<file path="config.mk">
export PLATFORM = asap7
export DESIGN_NAME = ram_arbiter
export DESIGN_NICKNAME = d
export VERILOG_FILES = /design/src/rtl/ram_arb_pkg.sv /design/src/rtl/rr_arbiter.sv /design/src/rtl/ram_arbiter.sv
export SDC_FILE = /design/constraint.sdc
export NUM_CORES = 1
export LEC_CHECK = 0
export BUFFER_PORTS_ARGS = -buffer_cell BUFx4_ASAP7_75t_R
export CORE_MARGIN = 1
export CORE_UTILIZATION = 48
export CORNER = WC
export DETAILED_ROUTE_END_ITERATION = 8
export PLACE_DENSITY = 0.87
export SLEW_MARGIN = 15
export SYNTH_ARGS = -nofsm -noshare
export SYNTH_HDL_FRONTEND = slang
export SYNTH_SLANG_ARGS = --single-unit
</file>
<file path="constraint.sdc">
# times in ps, capacitances in fF
create_clock -name clk -period 353 [get_ports clk]
set_input_delay 70.6 -clock clk [delete_from_list [all_inputs] [get_ports clk]]
set_output_delay 70.6 -clock clk [all_outputs]
set_load 5 [all_outputs]
</file>
<file path="src/rtl/ram_arb_pkg.sv">
// Shared definitions for the single-port RAM arbiter.
// Contents: default geometry (address/data width, requester count, read
// latency) and the access FSM state type.
package ram_arb_pkg;

    localparam int unsigned DEF_AW     = 10;
    localparam int unsigned DEF_DW     = 8;
    localparam int unsigned DEF_NREQ   = 2;
    localparam int unsigned DEF_RD_LAT = 1;

    typedef enum logic [1:0] {
        IDLE   = 2'd0,
        ACCESS = 2'd1,
        WAIT   = 2'd2
    } state_t;

endpackage

</file>
<file path="src/rtl/rr_arbiter.sv">
// Combinational requester selection for the RAM arbiter.
// Build option: RAM_ARB_RR_EN defined -> round-robin, search starts at
// last_gnt+1 (mod NREQ); undefined -> fixed priority, lowest index wins
// and last_gnt is ignored.
// Ports:
//   req      in  NREQ  pending requests
//   last_gnt in  IW    index of the previous winner
//   gnt      out NREQ  one-hot winner (all zero when no request)
//   idx      out IW    winner index (0 when no request)
module rr_arbiter
    import ram_arb_pkg::*;
#(
    parameter int unsigned NREQ = DEF_NREQ,
    parameter int unsigned IW   = $clog2(NREQ)
) (
    input  logic [NREQ-1:0] req,
    input  logic [IW-1:0]   last_gnt,
    output logic [NREQ-1:0] gnt,
    output logic [IW-1:0]   idx
);

`ifdef RAM_ARB_RR_EN
    // Walk from farthest to nearest candidate so the nearest set request wins.
    always_comb begin
        logic [IW-1:0] cand;
        idx  = '0;
        cand = '0;
        for (int k = int'(NREQ); k >= 1; k--) begin
            cand = IW'((int'(last_gnt) + k) % int'(NREQ));
            if (req[cand]) idx = cand;
        end
    end
`else
    logic unused_last_gnt;
    assign unused_last_gnt = ^last_gnt;

    // Highest index first so the lowest set request overwrites last.
    always_comb begin
        logic [IW-1:0] cand;
        idx  = '0;
        cand = '0;
        for (int k = int'(NREQ) - 1; k >= 0; k--) begin
            cand = IW'(k);
            if (req[cand]) idx = cand;
        end
    end
`endif

    // One-hot form of the winner.
    always_comb begin
        gnt = '0;
        if (|req) gnt[idx] = 1'b1;
    end

endmodule

</file>
<file path="src/rtl/ram_arbiter.sv">
// Shares one single-port synchronous RAM between NREQ clients: arbitrates,
// issues one access at a time, acks the winner and returns read data.
// Build option: RAM_ARB_RR_EN selects round-robin arbitration (see rr_arbiter).
// Ports:
//   clk, rst               clock, synchronous active-high reset
//   req/req_we             per-client request and write flag
//   req_addr/req_wdata     packed per-client address / write data
//   ack                    one-cycle pulse when client's access hits the RAM
//   rvalid/rdata           one-cycle read-return pulse and shared read data
//   busy                   FSM not idle
//   ram_addr/din/wr/cs     RAM control, ram_cs high only in ACCESS
//   ram_dout               RAM read data
module ram_arbiter
    import ram_arb_pkg::*;
#(
    parameter int unsigned AW     = DEF_AW,
    parameter int unsigned DW     = DEF_DW,
    parameter int unsigned NREQ   = DEF_NREQ,
    parameter int unsigned RD_LAT = DEF_RD_LAT
) (
    input  logic               clk,
    input  logic               rst,
    input  logic [NREQ-1:0]    req,
    input  logic [NREQ-1:0]    req_we,
    input  logic [NREQ*AW-1:0] req_addr,
    input  logic [NREQ*DW-1:0] req_wdata,
    output logic [NREQ-1:0]    ack,
    output logic [NREQ-1:0]    rvalid,
    output logic [DW-1:0]      rdata,
    output logic               busy,
    output logic [AW-1:0]      ram_addr,
    output logic [DW-1:0]      ram_din,
    output logic               ram_wr,
    output logic               ram_cs,
    input  logic [DW-1:0]      ram_dout
);

    localparam int unsigned IW = $clog2(NREQ);
    localparam int unsigned CW = (RD_LAT > 1) ? $clog2(RD_LAT) : 1;

    state_t          state, state_n;
    logic [IW-1:0]   gidx, gidx_n;
    logic [IW-1:0]   last_gnt, last_n;
    logic [CW-1:0]   lat_cnt, lat_n;
    logic [NREQ-1:0] ack_n, rvalid_n;
    logic [DW-1:0]   rdata_n, din_n;
    logic [AW-1:0]   addr_n;
    logic            busy_n, wr_n, cs_n;

    logic [NREQ-1:0] arb_gnt;
    logic [IW-1:0]   arb_idx;

    logic [AW-1:0]   addr_arr  [NREQ];
    logic [DW-1:0]   wdata_arr [NREQ];

    // Unpack per-client address / data lanes.
    for (genvar i = 0; i < NREQ; i++) begin : g_unpack
        assign addr_arr[i]  = req_addr[i*AW +: AW];
        assign wdata_arr[i] = req_wdata[i*DW +: DW];
    end

    rr_arbiter #(
        .NREQ (NREQ),
        .IW   (IW)
    ) u_arb (
        .req      (req),
        .last_gnt (last_gnt),
        .gnt      (arb_gnt),
        .idx      (arb_idx)
    );

    // State and output registers.
    always_ff @(posedge clk) begin
        if (rst) begin
            state    <= IDLE;
            gidx     <= '0;
            last_gnt <= IW'(NREQ - 1);
            lat_cnt  <= '0;
            ack      <= '0;
            rvalid   <= '0;
            rdata    <= '0;
            busy     <= 1'b0;
            ram_addr <= '0;
            ram_din  <= '0;
            ram_wr   <= 1'b0;
            ram_cs   <= 1'b0;
        end else begin
            state    <= state_n;
            gidx     <= gidx_n;
            last_gnt <= last_n;
            lat_cnt  <= lat_n;
            ack      <= ack_n;
            rvalid   <= rvalid_n;
            rdata    <= rdata_n;
            busy     <= busy_n;
            ram_addr <= addr_n;
            ram_din  <= din_n;
            ram_wr   <= wr_n;
            ram_cs   <= cs_n;
        end
    end

    // Next state and next register values; pulses default low.
    always_comb begin
        state_n  = state;
        gidx_n   = gidx;
        last_n   = last_gnt;
        lat_n    = lat_cnt;
        ack_n    = '0;
        rvalid_n = '0;
        rdata_n  = rdata;
        addr_n   = ram_addr;
        din_n    = ram_din;
        wr_n     = 1'b0;
        cs_n     = 1'b0;

        case (state)
            IDLE: begin
                if (|req) begin
                    state_n = ACCESS;
                    gidx_n  = arb_idx;
                    last_n  = arb_idx;
                    addr_n  = addr_arr[arb_idx];
                    din_n   = wdata_arr[arb_idx];
                    wr_n    = req_we[arb_idx];
                    cs_n    = 1'b1;
                    ack_n   = arb_gnt;
                end
            end
            ACCESS: begin
                // ram_wr still holds the issued op's direction here.
                if (ram_wr) begin
                    state_n = IDLE;
                end else begin
                    state_n = WAIT;
                    lat_n   = CW'(RD_LAT - 1);
                end
            end
            WAIT: begin
                if (lat_cnt == '0) begin
                    state_n        = IDLE;
                    rdata_n        = ram_dout;
                    rvalid_n[gidx] = 1'b1;
                end else begin
                    lat_n = lat_cnt - CW'(1);
                end
            end
            default: state_n = IDLE;
        endcase

        busy_n = (state_n != IDLE);
    end

endmodule
</file>
<file path="asap7_excerpts/config.mk">
# Excerpt of asap7/config.mk
# A value set with ?= is a default, which the design's own settings replace.
export DONT_USE_CELLS          = *x1p*_ASAP7* *xp*_ASAP7*
export DONT_USE_CELLS          += SDF* ICG*
export MIN_ROUTING_LAYER       ?= M2
export MIN_CLK_ROUTING_LAYER   ?= M4
export MAX_ROUTING_LAYER       ?= M7
</file>
<file path="asap7_excerpts/tech.lef">
# Excerpt of asap7/lef/asap7_tech_1x_201209.lef
LAYER M2
  TYPE ROUTING ;
  DIRECTION HORIZONTAL ;
  WIDTH 0.018 ;
  PITCH 0.045 0.036 ;
END M2
LAYER M3
  TYPE ROUTING ;
  DIRECTION VERTICAL ;
  PITCH 0.036 ;
  WIDTH 0.018 ;
END M3
LAYER M4
  TYPE ROUTING ;
  DIRECTION HORIZONTAL ;
  PITCH 0.048 ;
  WIDTH 0.024 ;
END M4
LAYER M5
  TYPE ROUTING ;
  DIRECTION VERTICAL ;
  PITCH 0.048 ;
  WIDTH 0.024 ;
END M5
LAYER M6
  TYPE ROUTING ;
  DIRECTION HORIZONTAL ;
  PITCH 0.064 ;
  WIDTH 0.032 ;
END M6
LAYER M7
  TYPE ROUTING ;
  DIRECTION VERTICAL ;
  PITCH 0.064 ;
  WIDTH 0.032 ;
  TYPE ROUTING ;
  DIRECTION VERTICAL ;
END M7
# Excerpt of asap7/lef/asap7sc7p5t_28_R_1x_220121a.lef
SITE asap7sc7p5t
  CLASS CORE ;
  SIZE 0.054 BY 0.270 ;
END asap7sc7p5t
</file>
<file path="asap7_excerpts/setRC.tcl">
# Excerpt of asap7/setRC.tcl
# kohm/um and fF/um, for estimates until the routed wires are extracted.
set_layer_rc -layer M2 -resistance 4.62311E-02 -capacitance 1.84542E-01
set_layer_rc -layer M3 -resistance 3.63251E-02 -capacitance 1.53955E-01
set_layer_rc -layer M4 -resistance 2.03083E-02 -capacitance 1.89434E-01
set_layer_rc -layer M5 -resistance 1.93005E-02 -capacitance 1.71593E-01
set_layer_rc -layer M6 -resistance 1.18619E-02 -capacitance 1.76146E-01
set_layer_rc -layer M7 -resistance 1.25311E-02 -capacitance 1.47030E-01
set_wire_rc -signal -resistance 3.23151E-02 -capacitance 1.73323E-01
set_wire_rc -clock -resistance 5.13971E-02 -capacitance 1.44549E-01
</file>
<file path="asap7_excerpts/cells.lib">
/* An excerpt, not the whole library; the values are those that the flow read. It holds, for a
   selection of cell families, the type with the most total area after synthesis of run 1. Some
   cells of the worst setup path after synthesis of run 1 are included. Delay tables are given for
   some arcs of that path. Of an arc's conditions, only those that set its delay on the path are
   kept. The other tables are samples, cut to their first index points. Units and nominal
   conditions, the same in each file, are given once. Other cells, attributes and tables are
   omitted. */
/* asap7/lib/NLDM/asap7sc7p5t_AO_RVT_SS_nldm_211120.lib.gz */
library (asap7sc7p5t_AO_RVT_SS_nldm_211120) {
  delay_model : table_lookup;
  capacitive_load_unit (1,ff);
  leakage_power_unit : "1pW";
  time_unit : "1ps";
  voltage_unit : "1V";
  input_threshold_pct_fall : 50;
  input_threshold_pct_rise : 50;
  nom_temperature : 100;
  nom_voltage : 0.63;
  output_threshold_pct_fall : 50;
  output_threshold_pct_rise : 50;
  slew_lower_threshold_pct_fall : 10;
  slew_lower_threshold_pct_rise : 10;
  slew_upper_threshold_pct_fall : 90;
  slew_upper_threshold_pct_rise : 90;
  operating_conditions (PVT_0P63V_100C) {
    process : 1;
    temperature : 100;
    voltage : 0.63;
  }
  power_lut_template (power_template_7x7_x1) {
    variable_1 : input_transition_time;
    variable_2 : total_output_net_capacitance;
  }
  cell (AO22x2_ASAP7_75t_R) {
    area : 0.1458;
    leakage_power () {
      value : 2634.74;
    }
    pin (Y) {
      direction : output;
      function : "(A1 * A2) + (B1 * B2)";
      max_capacitance : 92.16;
      internal_power () {
        related_pin : "B2";
        when : "(!A1 * !A2 * B1)";
        rise_power (power_template_7x7_x1) {
          index_1 ("5, 10");
          index_2 ("1.44, 2.88");
          values ( \
            "0.133477, 0.139363", \
            "0.131545, 0.136921" \
          );
        }
      }
    }
    pin (A1) {
      direction : input;
      capacitance : 0.470834;
    }
    pin (A2) {
      direction : input;
      capacitance : 0.516788;
    }
    pin (B1) {
      direction : input;
      capacitance : 0.504317;
    }
    pin (B2) {
      direction : input;
      capacitance : 0.543511;
    }
  }
}
/* asap7/lib/NLDM/asap7sc7p5t_INVBUF_RVT_SS_nldm_220122.lib.gz */
library (asap7sc7p5t_INVBUF_RVT_SS_nldm_211120) {
  cell (INVx1_ASAP7_75t_R) {
    area : 0.04374;
    leakage_power () {
      value : 707.158;
    }
    pin (Y) {
      direction : output;
      function : "!A";
      max_capacitance : 46.08;
    }
    pin (A) {
      direction : input;
      capacitance : 0.578766;
    }
  }
}
/* asap7/lib/NLDM/asap7sc7p5t_OA_RVT_SS_nldm_211120.lib.gz */
library (asap7sc7p5t_OA_RVT_SS_nldm_211120) {
  lu_table_template (delay_template_7x7_x1) {
    variable_1 : input_net_transition;
    variable_2 : total_output_net_capacitance;
  }
  cell (OA21x2_ASAP7_75t_R) {
    area : 0.10206;
    pin (Y) {
      direction : output;
      function : "(A1 * B) + (A2 * B)";
      max_capacitance : 92.16;
      timing () {
        related_pin : "B";
        timing_sense : positive_unate;
        timing_type : combinational;
        when : "(A1 * !A2)";
        cell_rise (delay_template_7x7_x1) {
          index_1 ("5, 10, 20, 40, 80, 160, 320");
          index_2 ("1.44, 2.88, 5.76, 11.52, 23.04, 46.08, 92.16");
          values ( \
            "31.3748, 37.1879, 47.3201, 66.2706, 103.404, 177.302, 324.842", \
            "32.7354, 38.5181, 48.6489, 67.6206, 104.745, 178.646, 326.18", \
            "35.238, 41.0318, 51.1656, 70.1338, 107.277, 181.18, 328.713", \
            "40.1875, 45.9779, 56.11, 75.0625, 112.223, 186.125, 333.661", \
            "48.4416, 54.4008, 64.7197, 83.7389, 120.904, 194.813, 342.381", \
            "60.4605, 66.692, 77.1917, 96.3661, 133.995, 207.638, 355.171", \
            "77.876, 84.6309, 95.6108, 115.022, 152.373, 226.569, 374.313" \
          );
        }
      }
    }
    pin (A1) {
      direction : input;
      capacitance : 0.513005;
    }
    pin (A2) {
      direction : input;
      capacitance : 0.542924;
    }
    pin (B) {
      direction : input;
      capacitance : 0.531608;
    }
  }
}
/* asap7/lib/NLDM/asap7sc7p5t_SEQ_RVT_SS_nldm_220123.lib */
library (asap7sc7p5t_SEQ_RVT_SS_nldm_220123) {
  lu_table_template (delay_template_7x7) {
    variable_1 : input_net_transition;
    variable_2 : total_output_net_capacitance;
  }
  power_lut_template (passive_power_template_7x1) {
    variable_1 : input_transition_time;
  }
  cell (DFFHQNx1_ASAP7_75t_R) {
    area : 0.2916;
    leakage_power () {
      value : 3148.24;
    }
    pin (QN) {
      direction : output;
      function : "IQN";
      max_capacitance : 46.08;
      timing () {
        related_pin : "CLK";
        timing_sense : non_unate;
        timing_type : rising_edge;
        cell_rise (delay_template_7x7) {
          index_1 ("5, 10, 20, 40, 80, 160, 320");
          index_2 ("0.72, 1.44, 2.88, 5.76, 11.52, 23.04, 46.08");
          values ( \
            "68.8935, 76.5347, 89.0468, 110.158, 148.157, 222.098, 369.315", \
            "70.7005, 78.3365, 90.8545, 111.962, 149.964, 223.905, 371.122", \
            "74.3807, 82.0118, 94.5251, 115.641, 153.635, 227.579, 374.803", \
            "81.1795, 88.81, 101.323, 122.435, 160.434, 234.392, 381.591", \
            "91.51, 99.1698, 111.686, 132.8, 170.79, 244.732, 391.961", \
            "106.218, 113.873, 126.389, 147.51, 185.513, 259.439, 406.666", \
            "126.752, 134.408, 146.944, 168.06, 206.058, 280.033, 427.459" \
          );
        }
      }
    }
    pin (CLK) {
      direction : input;
      capacitance : 0.446638;
      internal_power () {
        when : "(!D * !QN)";
        fall_power (passive_power_template_7x1) {
          index_1 ("5, 10, 20");
          values ( \
            "0.451302, 0.449199, 0.445102" \
          );
        }
      }
    }
    pin (D) {
      direction : input;
      capacitance : 0.524726;
    }
    ff (IQN,IQNN) {
      clocked_on : "CLK";
      next_state : "!D";
    }
  }
}
/* asap7/lib/NLDM/asap7sc7p5t_SIMPLE_RVT_SS_nldm_211120.lib.gz */
library (asap7sc7p5t_SIMPLE_RVT_SS_nldm_211120) {
  cell (AND3x1_ASAP7_75t_R) {
    area : 0.08748;
    leakage_power () {
      value : 1507.8;
    }
    pin (Y) {
      direction : output;
      function : "(A * B * C)";
      max_capacitance : 46.08;
    }
    pin (A) {
      direction : input;
      capacitance : 0.548668;
    }
    pin (B) {
      direction : input;
      capacitance : 0.511133;
    }
    pin (C) {
      direction : input;
      capacitance : 0.510343;
    }
  }
}
</file>
# Word-level counts from Yosys, hierarchy flattened
# Index checks and enable logic that the tools add are counted.
[totals]
ff_bits = 37
inputBits = 50
out_inout_bits = 33
elab_cells = 59
[classes]
add_sub_neg = 1
order_cmp = 5
n_eq_ne = 3
n_mux = 22
n_bitwise = 5
reduce_logical = 12
[op_table]
columns = ["operator", "n"]
rows = [
  ["two-way mux 10 bit", 3],
  ["two-way mux 8 bit", 3],
  ["two-way mux 1 bit", 9],
  ["two-way mux 2 bit", 3],
  ["one-hot mux 2 bit (3 select lines)", 1],
  ["AND reduction 2 bit", 3],
  ["OR reduction 3 bit", 2],
  ["< comparator 1 x 2 -> 1 bit (second input constant)", 2],
  ["NOT 1 bit", 4],
  ["nonzero test 2 bit", 2],
  ["OR reduction 2 bit", 2],
  ["demux 1 bit (select 1 bit)", 2],
  ["equality test 2 x 1 -> 1 bit (second input constant)", 1],
  ["equality test 2 bit (second input constant)", 1],
  [">= comparator 1 bit (second input constant)", 2],
  [">= comparator 2 bit (second input constant)", 1],
  ["logical AND 1 bit", 2],
  ["zero test 2 bit", 1],
  ["!= test 2 bit (second input constant)", 1],
  ["NOT 1 -> 2 bit", 1],
  ["one-hot mux 1 bit (2 select lines)", 1],
  ["subtractor 1 bit (second input constant)", 1],
]

# Depth between registers and ports, before layout
# Gate-level depths: netlist of run 1.
[depth]
ltp_word = 6
ltp_mapped = 5
ltp_nobuf = 4

# Hierarchy
# Synthesis of run 1 repeated with hierarchy kept, for this count alone.
[unflattened]
hier_cells = 227
area_unflattened_um2 = 27.381
[modules_own_cells]
columns = ["mod", "n_inst", "cells_each", "area_per_inst_um2", "seq_area_each_um2"]
rows = [
  ["ram_arbiter", 1, 223, 27.031, 10.789],
  ["rr_arbiter", 1, 4, 0.350, 0.000],
]

# Worst setup path after synthesis of run 1
# No wires, ideal clock.
[synth_timing]
kind = "register -> register"
from = "register state[0]"
to = "register ram_addr[0]"
t_arrival_ps = 251.7
required_time_ps = 324.0
slack_ps = 72.2
stages_incl_launch_ff = 5
period_less_slack_ps = 280.8
cell_sequence = "DFFHQNx1 -> OA21x2 -> AND3x2 -> BUFx3 -> AO22x2"
[synth_via]
elab_chain_cells = 2
[synth_rtl]
columns = ["item", "line_no", "source"]
rows = [
  ["start: declaration", "ram_arbiter.sv:41", "state_t state, state_n;"],
  ["start signal: assignment", "ram_arbiter.sv:88", "state <= state_n;"],
  ["zero test 2 bit", "ram_arbiter.sv:117", "case (state)"],
  ["AND reduction 2 bit (no line)", "--", ""],
  ["end signal: assignment", "ram_arbiter.sv:96", "ram_addr <= addr_n;"],
  ["end: declaration", "ram_arbiter.sv:31", "output logic [AW-1:0] ram_addr,"],
]
# Every way passes these cells.
# A chain may end at the register's enable or synchronous reset.

# Worst setup path after layout of run 1
[layout_timing]
from = "register state[0]"
to = "register ram_addr[5]"
# Same word-level chain as after synthesis.

# The excerpt's cells in the synthesized netlist of run 1
[synth_cell_usage]
columns = ["cell", "n", "total_area_um2"]
rows = [
  ["DFFHQNx1", 36, 10.498],
  ["AO22x2", 17, 2.479],
  ["AND3x1", 21, 1.837],
  ["INVx1", 37, 1.618],
  ["OA21x2", 1, 0.102],
  ["types not in the excerpt (16)", 68, 6.255],
  ["total", 180, 22.789],
]

# Cell delays on the worst setup path before layout of run 1
# No wires, ideal clock.
[synth_path_start]
kind = "register -> register"
launch_clk_at_ps = 0.0
[synth_arcs]
columns = ["cell", "pins", "edge_in_out", "in_slew_ps", "load_fF", "arc_delay_ps"]
rows = [
  ["DFFHQNx1", "CLK->QN", "rise->rise", 0.0, 1.64, 76.5],
  ["OA21x2", "B->Y", "rise->rise", 41.8, 1.94, 42.6],
  ["AND3x2", "C->Y", "rise->rise", 22.9, 3.49, 54.3],
  ["BUFx3", "A->Y", "rise->rise", 37.6, 5.44, 42.7],
  ["AO22x2", "B2->Y", "rise->rise", 32.3, 0.52, 35.7],
]
[synth_capture]
t_arrival_ps = 251.7
required_time_ps = 324.0
slack_ps = 72.2

==> results of run 1 <==
final timing paths:
| kind | slack (ps) | cells past startpoint | endpoint | startpoint |
|---|---|---|---|---|
| worst min register to register | 85 | 1 | state[1]$_SDFF_PP0_ | ram_wr$_SDFF_PP0_ |
| worst max-delay path | 45 | 4 | ram_addr[5]$_SDFFE_PP0P_ | state[0]$_SDFF_PP0_ |
| worst min-delay path | 29 | 3 | rvalid[1]$_SDFF_PP0_ | rst |
| worst max register to register | 45 | 4 | ram_addr[5]$_SDFFE_PP0P_ | state[0]$_SDFF_PP0_ |
logic make-up (layout without fill, tap and decap cells):
logic type / Yosys count / count (layout) / synth area share
AO/OA/AOI/OAI: 48 / 48 / 0.242
buffers and inverters: 58 / 139 / 0.145
flip-flops: 36 / 36 / 0.461
AND/OR/NAND/NOR: 38 / 38 / 0.152
Yosys cell counts, drive strengths merged:
| master | n | area, um^2 |
|---|---|---|
| OR3 | 9 | 0.787 |
| AND3 | 23 | 2.14 |
| BUF | 19 | 1.56 |
| AND2 | 2 | 0.175 |
| OA21 | 1 | 0.102 |
| AOI21 | 1 | 0.117 |
| AND4 | 1 | 0.102 |
| AO22 | 18 | 2.61 |
| NAND2 | 1 | 0.0875 |
| OA211 | 8 | 0.933 |
| DFFHQN | 36 | 10.5 |
| OR2 | 2 | 0.175 |
| AO21 | 20 | 1.76 |
| INV | 39 | 1.74 |
per-stage QoR:
| stage | area (um^2) | instances | utilization | hold slack, ps |
|---|---|---|---|---|
| CTS | 32.6 | 311 | 0.704 | 26.5 |
| global route | 32.6 | 311 | 0.704 | 22.0 |
| floorplan | 22.8 | 180 | - | 81.4 |
| finish | 32.6 | 311 | 0.704 | 28.9 |
| global placement | 32.0 | 303 | 0.690 | 90.0 |
| detailed placement | 32.0 | 303 | 0.690 | 91.7 |
critical path: cells and delay by family, from the launching register on:
kind,cells,cell delay (ps)
AND/OR/NAND/NOR,1,66
AO/OA/AOI/OAI,2,81
buffers and inverters,1,42
flip-flops,1,98
cell usage in the layout, fill, tap and decap left out, types with 8 or more instances in the layout:
cell,synthesis,layout
BUFx4,0,82
INVx1,37,37
DFFHQNx1,36,36
AND3x1,21,21
AO21x1,19,19
AO22x2,17,17
BUFx2,15,13
OR3x1,9,9
OA211x2,8,8
power by group:
group | switching [W] | leakage (nW) | total [W] | internal, W
combinational | 0.0000303 | 352 | 0.0000645 | 0.0000339
sequential | 0.00000240 | 97.3 | 0.000108 | 0.000105
clock | 0.0000291 | 8.49 | 0.0000487 | 0.0000196
total | 0.0000618 | 458 | 0.000221 | 0.000159
layer usage:
layer / global-route usage / vias up
M5: 0.0371 / 0
M1: - / 749
M6: 0 / 0
M3: 0.133 / 121
M2: 0.149 / 887
M4: 0.0613 / 46
M7: 0 / -
registers in the layout, summed over array words and instances (netlist names):
name	cells
ram_cs	1
gidx	1
state	2
busy	1
ram_addr	10
rdata	8
ram_wr	1
ack	2
rvalid	2
ram_din	8
cell type report:
type,instances,area share
tap,50,0.0447
sequential,36,0.322
timing repair buffer,92,0.285
multi-input combinational,86,0.276
clock buffer,8,0.0192
inverter,39,0.0532
==> out/results.txt, run 1 <==
Multi-input gate area -> 9.00 um^2
Kind of critical path -> reg2reg
Total GRT Usage -> 0.0765
M3 Wirelength -> 198 um
Setup WS pre-CTS -> 32.2 ps
Die X -> 8.89 um
Syn_nets -> 230
TritonRoute pass-1 iters -> 2
Worst EP required -> 408 ps
Final setup viols -> 0
Via count -> 1,803
Maximum vdd drop -> 1.66 mV
Total Wirelength -> 473 um
Grt ovf -> 0
Crit path time final -> 308 ps
Initial DRC Count -> 23
RSZ-0062 raised after global routing -> no
Min-Delay Path Class -> in2reg
Yosys reg bits -> 36
Highest routing layer actually used -> M5
Clk root buf -> BUFx2
Fill cells -> 237
Worst stage delay on the critical path -> 98 ps
Critical Path, Cell by Cell -> OA21x2 -> AND3x2 -> BUFx6f -> AO22x2
CP startpoint kind -> register
Lkg Pwr -> 458 nW
Max FO, Critical Path -> 10
IO Pins -> 83
Wire length on M2 -> 166 um
Share of layout cells above drive strength 1 -> 0.517
Postcts setup bufs -> 0
WL/cell -> 1.52 um
Clk slew on worst S/H paths -> 47 ps
First-pass GRT wire length -> 758 um
Worst skew pair latency -> 76 ps
Hold Vio Cnt, Final -> 0
Starting Density -> 0.492
Core outline area -> 46.3 um^2
Die area -> 79.0 um^2
Area growth from synthesis to layout -> 43.0%
Post-route clock period utilization -> 0.873
Vias in the first global route -> 1,780
Die H -> 8.89 um
Post-synthesis sequential area ratio -> 0.461
IO buf count -> 82
Num Clock Sinks -> 36
DR WL M4 -> 75 um
Status -> completed
# diodes -> 0
Design Power -> 0.000221 W
MaxCap Viol Count -> 0
Rel. slew slack -> 0.710
Register Area -> 10.5 um^2
CTS Buf Count -> 5
PostCTS Resize Cnt -> 0
Detail Placement HPWL -> 389 um
Syn avg cell area -> 0.127 um^2
Cell at the slowest stage of the critical path -> DFFHQNx1
Post-CTS Hold Buffers -> 0
Worst Setup End Kind -> register
Site Rows -> 25
Worst-Margin Slew -> 92.8 ps
Largest net degree at the start of global routing -> 21
Via density -> 5.80
Final ANT Viol Nets -> 0
PnR worst setup slack -> 44.7 ps
Ys Warns -> 1
Power per cell area -> 6780 nW/um^2
Max Fclk -> 3240 MHz
Synth Instances -> 180
Nets -> 310
Synth cell types -> 21
# H-tree levels -> 2
RD Place Congestion -> 0.493
Setup TNS Final -> 0 ps
Slew Limit Fails -> 0
Post-Syn Area -> 22.8 um^2
Post-route DRC -> 0
TritonCTS clock tree -> built
Clk buf depth -> 2
Worst Clk Skew -> 6.39 ps
WP data arrival -> 364 ps
(Power assumes the default switching activity.)
==> run 2, diff against run 1 <==
==> constraint.sdc (replaced) <==
# times in ps, capacitances in fF
create_clock -name clk -period 295 [get_ports clk]
set_input_delay 59 -clock clk [delete_from_list [all_inputs] [get_ports clk]]
set_output_delay 59 -clock clk [all_outputs]
set_load 5 [all_outputs]
==> out/results.txt, run 2 (same netlist as run 1, synthesis figures left out) <==
Status -> completed (unchanged)
Post-Layout Inst Area -> 34.9 um^2 (was 32.6 um^2)
Power per cell area -> 8750 nW/um^2 (was 6780 nW/um^2)
Worst-Margin Slew -> 78.7 ps (was 92.8 ps)
Comb pwr share -> 0.278 (was 0.292)
Cell at the slowest stage of the critical path -> DFFHQNx1 (unchanged)
WL/cell -> 1.57 um (was 1.52 um)
Final ANT Viol Nets -> 0 (unchanged)
MaxCap Viol Count -> 0 (unchanged)
Share of power burned in registers -> 0.423 (was 0.487)
Worst stage delay on the critical path -> 93 ps (was 98 ps)
Maximum vdd drop -> 2.42 mV (was 1.66 mV)
RD Place Congestion -> 0.512 (was 0.493)
Max Fclk -> 3460 MHz
Most flops, register -> ram_addr (unchanged)
Clk buf depth -> 2 (unchanged)
Via density -> 5.88 (was 5.80)
Fill cells -> 217 (was 237)
# H-tree levels -> 2 (unchanged)
Critical Path, Cell by Cell -> INVx1 -> BUFx4f (was OA21x2 -> AND3x2 -> BUFx6f -> AO22x2)
Setup TNS Final -> 0 ps (unchanged)
CP top delay family -> flip-flops (unchanged)
GR Util M4 -> 0.0566 (was 0.0613)
Worst EP required -> 236 ps (was 408 ps)
Post-route clock period utilization -> 0.980
Total net switching power -> 0.0000809 W (was 0.0000618 W)
Worst hold path cell count -> 3 (unchanged)
Max FO, Critical Path -> 2 (was 10)
Post-DP Area -> 32.5 um^2 (was 32.0 um^2)
TritonRoute pass-1 iters -> 2 (unchanged)
Via count -> 1,899 (was 1,803)
Non-filler cells, final -> 323 (was 311)
Grt ovf -> 0 (unchanged)
Worst Setup End Kind -> output pin (was register)
Reg2reg path depth -> 4 (unchanged)
Worst Clk Skew -> 8.60 ps (was 6.39 ps)
CP Depth -> 2 (was 4)
M2 GRT Util -> 0.159 (was 0.149)
Largest net degree at the start of global routing -> 14 (was 21)
# diodes -> 0 (unchanged)
Worst skew pair latency -> 79 ps (was 76 ps)
Lkg Pwr -> 521 nW (was 458 nW)
First-pass GRT wire length -> 822 um (was 758 um)
Initial DRC Count -> 6 (was 23)
Die area -> 79.0 um^2 (unchanged)
Die H -> 8.89 um (unchanged)
Share of layout cells above drive strength 1 -> 0.571 (was 0.517)
Top flop regs -> ram_addr x10, ram_din x8, rdata x8 (unchanged)
Die X -> 8.89 um (unchanged)
FF-to-FF End -> ram_din[6]$_SDFFE_PP0P_ (was ram_addr[5]$_SDFFE_PP0P_)
Hold EP -> rvalid[1]$_SDFF_PP0_ (unchanged)
WP data arrival -> 230 ps (was 364 ps)
Rel. slew slack -> 0.754 (was 0.710)
Clock power share -> 0.299 (was 0.220)
M3 global-route usage -> 0.153 (was 0.133)
Detail Placement HPWL -> 406 um (was 389 um)
Flip-flop count of the largest register after layout -> 10 (unchanged)
Design Power -> 0.000305 W (was 0.000221 W)
Num Clock Sinks -> 36 (unchanged)
Hold Vio Cnt, Final -> 0 (unchanged)
Area growth from synthesis to layout -> 53.2% (was 43.0%)
CP startpoint kind -> register (unchanged)
Clk slew on worst S/H paths -> 56 ps (was 47 ps)
IO Pins -> 83 (unchanged)
Min-Delay Path Class -> in2reg (unchanged)
Total Wirelength -> 506 um (was 473 um)
Worst R2R Setup Slack -> 9 ps (was 45 ps)
Vias in the first global route -> 1,905 (was 1,780)
Buf/Inv on CP -> 2 (was 1)
Post-route DRC -> 0 (unchanged)
Hold_ws -> 11.6 ps (was 28.9 ps)
Sw Ratio -> 0.265 (was 0.280)
GR peak layer -> M2 (unchanged)
Most common cell after layout, fill and taps aside -> BUFx4 (unchanged)
Most frequent cells in the layout -> BUFx4, DFFHQNx1, INVx1, AND3x1, AO21x1 (was BUFx4, INVx1, DFFHQNx1, AND3x1, AO21x1)
Hold Startpoint -> rst (unchanged)
CTS Buf Count -> 5 (unchanged)
Clk root buf -> BUFx2 (unchanged)
Total GRT Usage -> 0.0826 (was 0.0765)
Int Power -> 0.000224 W (was 0.000159 W)
Starting Density -> 0.492 (unchanged)
IO buf count -> 82 (unchanged)
Core outline area -> 46.3 um^2 (unchanged)
Slew Limit Fails -> 0 (unchanged)
Reg2reg start -> state[0]$_SDFF_PP0_ (unchanged)
Placed cells -> 308 (was 303)
TritonCTS clock tree -> built (unchanged)
Crit path time final -> 289 ps
Final setup viols -> 0 (unchanged)
Site Rows -> 25 (unchanged)
Kind of critical path -> reg2out (was reg2reg)
Nets -> 322 (was 310)
## run 2: worst min-delay path, cell delays in order
cell   delay (ps)
BUFx4          30
OR3x1          22
INVx1          10
## run 2: what timing repair did
| action | CTS | global route |
|---|---|---|
| setup buffers | 1 | 6 |
| gates resized for setup | 1 | 44 |
| hold buffers | 0 | 0 |
| endpoints found under the hold margin | 0 | 0 |
| setup endpoints to repair | 2 | 40 |
## run 2: layer usage
metal	part of all wire	wire, um
M2	0.36	180
M3	0.44	225
M4	0.13	67
M5	0.065	33
M6	0	0
M7	0	0
## run 2: cell type report
class	count	area (um^2)	area share
Sequential cell	36	10.5	0.301
Inverter	39	1.87	0.0535
Clock inverter	1	0.0729	0.00209
Timing Repair Buffer	104	11.0	0.315
Clock buffer	7	1.01	0.0288
Multi-Input combinational cell	86	9.00	0.258
Tap cell	50	1.46	0.0418
## run 2: how the worst max path moves through the flow
stage	startpoint	to	slack, ps
3_3_place_gp	req[0]	ram_din[5]$_SDFFE_PP0P_	3
6_report	ram_wr$_SDFF_PP0_	ram_wr	6
4_1_cts	ram_addr[6]$_SDFFE_PP0P_	ram_addr[6]	0.8
5_1_grt	ram_addr[7]$_SDFFE_PP0P_	ram_addr[7]	-4
2_1_floorplan	state[0]$_SDFF_PP0_	ram_addr[0]$_SDFFE_PP0P_	14
3_5_place_dp	req[0]	ram_addr[9]$_SDFFE_PP0P_	-4
## run 2: metrics by stage
step           worst slack [ps]  utilization
4_1_cts                   0.770        0.728
5_1_grt                   -4.17        0.754
3_5_place_dp              -3.84        0.703
6_report                   5.78        0.754
2_1_floorplan              14.2            -
3_3_place_gp               3.10        0.703
## run 2: power by group through the flow
| stage | Sequential [W] | Clock, W | Combinational [W] |
|---|---|---|---|
| 2_1_floorplan | 0.000133 | 0 | 0.0000476 |
| 3_3_place_gp | 0.000133 | 0 | 0.0000792 |
| 3_5_place_dp | 0.000133 | 0 | 0.0000797 |
| 4_1_cts | 0.000129 | 0.0000919 | 0.0000802 |
| 5_1_grt | 0.000130 | 0.0000957 | 0.0000881 |
| 6_report | 0.000129 | 0.0000913 | 0.0000849 |
==> run 3, diff against run 2 <==
--- a/config.mk
+++ b/config.mk
@@ -6,7 +6,7 @@
 export NUM_CORES = 1
 export LEC_CHECK = 0
 export BUFFER_PORTS_ARGS = -buffer_cell BUFx4_ASAP7_75t_R
-export CORE_MARGIN = 1
+export CORE_MARGIN = 2
 export CORE_UTILIZATION = 48
 export CORNER = WC
 export DETAILED_ROUTE_END_ITERATION = 8
==> constraint.sdc (replaced) <==
# times in ps, capacitances in fF
create_clock -name clk -period 295 [get_ports clk]
set_input_delay 59 -clock clk [delete_from_list [all_inputs] [get_ports clk]]
set_output_delay 59 -clock clk [all_outputs]
set_load 2 [all_outputs]
==> out/results.txt, run 3 (same netlist as run 1, synthesis figures left out) <==
Clk slew on worst S/H paths -> 48 ps (was 56 ps)
Total Wirelength -> 572 um (was 506 um)
TritonCTS clock tree -> built (unchanged)
Post-DP Area -> 32.2 um^2 (was 32.5 um^2)
Critical Path, Cell by Cell -> INVx1 -> BUFx4 (was INVx1 -> BUFx4f)
Worst stage delay on the critical path -> 89 ps (was 93 ps)
Area growth from synthesis to layout -> 46.1% (was 53.2%)
Worst-Margin Slew -> 77.0 ps (was 78.7 ps)
Status -> completed (unchanged)
Worst EP required -> 236 ps (about the same)
IO Pins -> 83 (unchanged)
Maximum vdd drop -> 1.74 mV (was 2.42 mV)
Setup TNS Final -> 0 ps (unchanged)
Setup WS pre-CTS -> -2.67 ps (was -3.84 ps)
Multi-input gate area -> 9.10 um^2 (was 9.00 um^2)
Site Rows -> 24 (was 25)
Kind of critical path -> reg2out (unchanged)
Worst skew pair latency -> 75 ps (was 79 ps)
Fill cells -> 212 (was 217)
Crit path time final -> 284 ps (was 289 ps)
Grt ovf -> 0 (unchanged)
Lkg Pwr -> 474 nW (was 521 nW)
RD Place Congestion -> 0.536 (was 0.512)
Die area -> 119 um^2 (was 79.0 um^2)
Max FO, Critical Path -> 2 (unchanged)
Nets -> 318 (was 322)
Most common cell after layout, fill and taps aside -> BUFx4 (unchanged)
PnR worst setup slack -> 10.9 ps (was 5.78 ps)
Most frequent cells in the layout -> BUFx4, INVx1, DFFHQNx1, AND3x1, AO21x1 (was BUFx4, DFFHQNx1, INVx1, AND3x1, AO21x1)
TritonRoute pass-1 iters -> 3 (was 2)
Initial DRC Count -> 33 (was 6)
WP data arrival -> 225 ps (was 230 ps)
Final setup viols -> 0 (unchanged)
Core outline area -> 44.1 um^2 (was 46.3 um^2)
MaxCap Viol Count -> 0 (unchanged)
Non-filler cells, final -> 316 (was 323)
Most flops, register -> ram_addr (unchanged)
Via count -> 1,887 (was 1,899)
Detail Placement HPWL -> 473 um (was 406 um)
IO buf count -> 82 (unchanged)
Num Clock Sinks -> 36 (unchanged)
# H-tree levels -> 2 (unchanged)
Post-CTS Hold Buffers -> 0 (unchanged)
WL/cell -> 1.81 um (was 1.57 um)
Power per cell area -> 7710 nW/um^2 (was 8750 nW/um^2)
Post-Layout Inst Area -> 33.3 um^2 (was 34.9 um^2)
Die H -> 10.9 um (was 8.89 um)
Post-route clock period utilization -> 0.963 (was 0.980)
Register Area -> 10.5 um^2 (unchanged)
Hold Vio Cnt, Final -> 0 (unchanged)
Hold_ws -> 17.1 ps (was 11.6 ps)
Placed cells -> 304 (was 308)
First-pass GRT wire length -> 876 um (was 822 um)
CTS Buf Count -> 5 (unchanged)
Die X -> 10.9 um (was 8.89 um)
Top flop regs -> ram_addr x10, ram_din x8, rdata x8 (unchanged)
# diodes -> 0 (unchanged)
Via density -> 5.97 (was 5.88)
Largest net degree at the start of global routing -> 20 (was 14)
Starting Density -> 0.517 (was 0.492)
Clk root buf -> BUFx2 (unchanged)
Worst Clk Skew -> 6.23 ps (was 8.60 ps)
Post-route DRC -> 0 (unchanged)
Final ANT Viol Nets -> 0 (unchanged)
Rel. slew slack -> 0.759 (was 0.754)
Flip-flop count of the largest register after layout -> 10 (unchanged)
Total GRT Usage -> 0.0576 (was 0.0826)
Worst Setup End Kind -> output pin (unchanged)
Clk buf depth -> 2 (unchanged)
Min-Delay Path Class -> in2reg (unchanged)
Slew Limit Fails -> 0 (unchanged)
Max Fclk -> 3520 MHz (was 3460 MHz)
Vias in the first global route -> 1,745 (was 1,905)
CP startpoint kind -> register (unchanged)
Cell at the slowest stage of the critical path -> DFFHQNx1 (unchanged)
Share of layout cells above drive strength 1 -> 0.530 (was 0.571)
[run 3: changes by cell type in the layout (fill, tap and decap cells not counted), sizes merged]
cell / change
BUF: -4
INV: -1
[run 3: path summary, 6_finish.rpt]
path                            start  depth (start not counted)                      end  slack [ps]
setup / recovery    ram_wr$_SDFF_PP0_                          2                   ram_wr          11
hold / removal                    rst                          3     rvalid[1]$_SDFF_PP0_          17
setup reg to reg  state[0]$_SDFF_PP0_                          4  ram_din[6]$_SDFFE_PP0P_          12
hold reg to reg     gidx$_SDFFE_PP0P_                          1     rvalid[0]$_SDFF_PP0_          91
[run 3: power breakdown]
part | switching, W | leakage, nW | internal [W]
logic | 0.0000274 | 368 | 0.0000426
registers | 0.00000288 | 97.3 | 0.000126
clock network | 0.0000344 | 8.49 | 0.0000231
[run 3: layout make-up]
type | count | area share
inverter | 39 | 0.0521
sequential | 36 | 0.315
clock buffer | 7 | 0.0180
tap | 48 | 0.0420
multi-input combinational | 86 | 0.273
timing repair buffer | 100 | 0.299
[run 3: stage by stage]
step | total power [W] | util
after floorplan | 0.000171 | -
after global placement | 0.000202 | 0.731
after detailed placement | 0.000203 | 0.731
after CTS | 0.000257 | 0.744
after global routing | 0.000265 | 0.755
final | 0.000257 | 0.755
[run 3: worst max-delay path, delay by kind of cell, from the launching register on]
family	cells	cell delay, ps
buffers and inverters	2	60
DFF	1	89
[run 3: layer usage]
metal | vias to the layer above | track usage | wire length (um)
M1 | 764 | - | -
M2 | 928 | 0.103 | 200
M3 | 137 | 0.0892 | 218
M4 | 58 | 0.0568 | 96
M5 | 0 | 0.0409 | 58
M6 | 0 | 0 | 0
M7 | - | 0 | 0
[run 3: timing repair]
item | in CTS | in global routing
endpoints found under the setup margin | 0 | 17
setup buffers | 0 | 5
gates resized for setup | 0 | 2
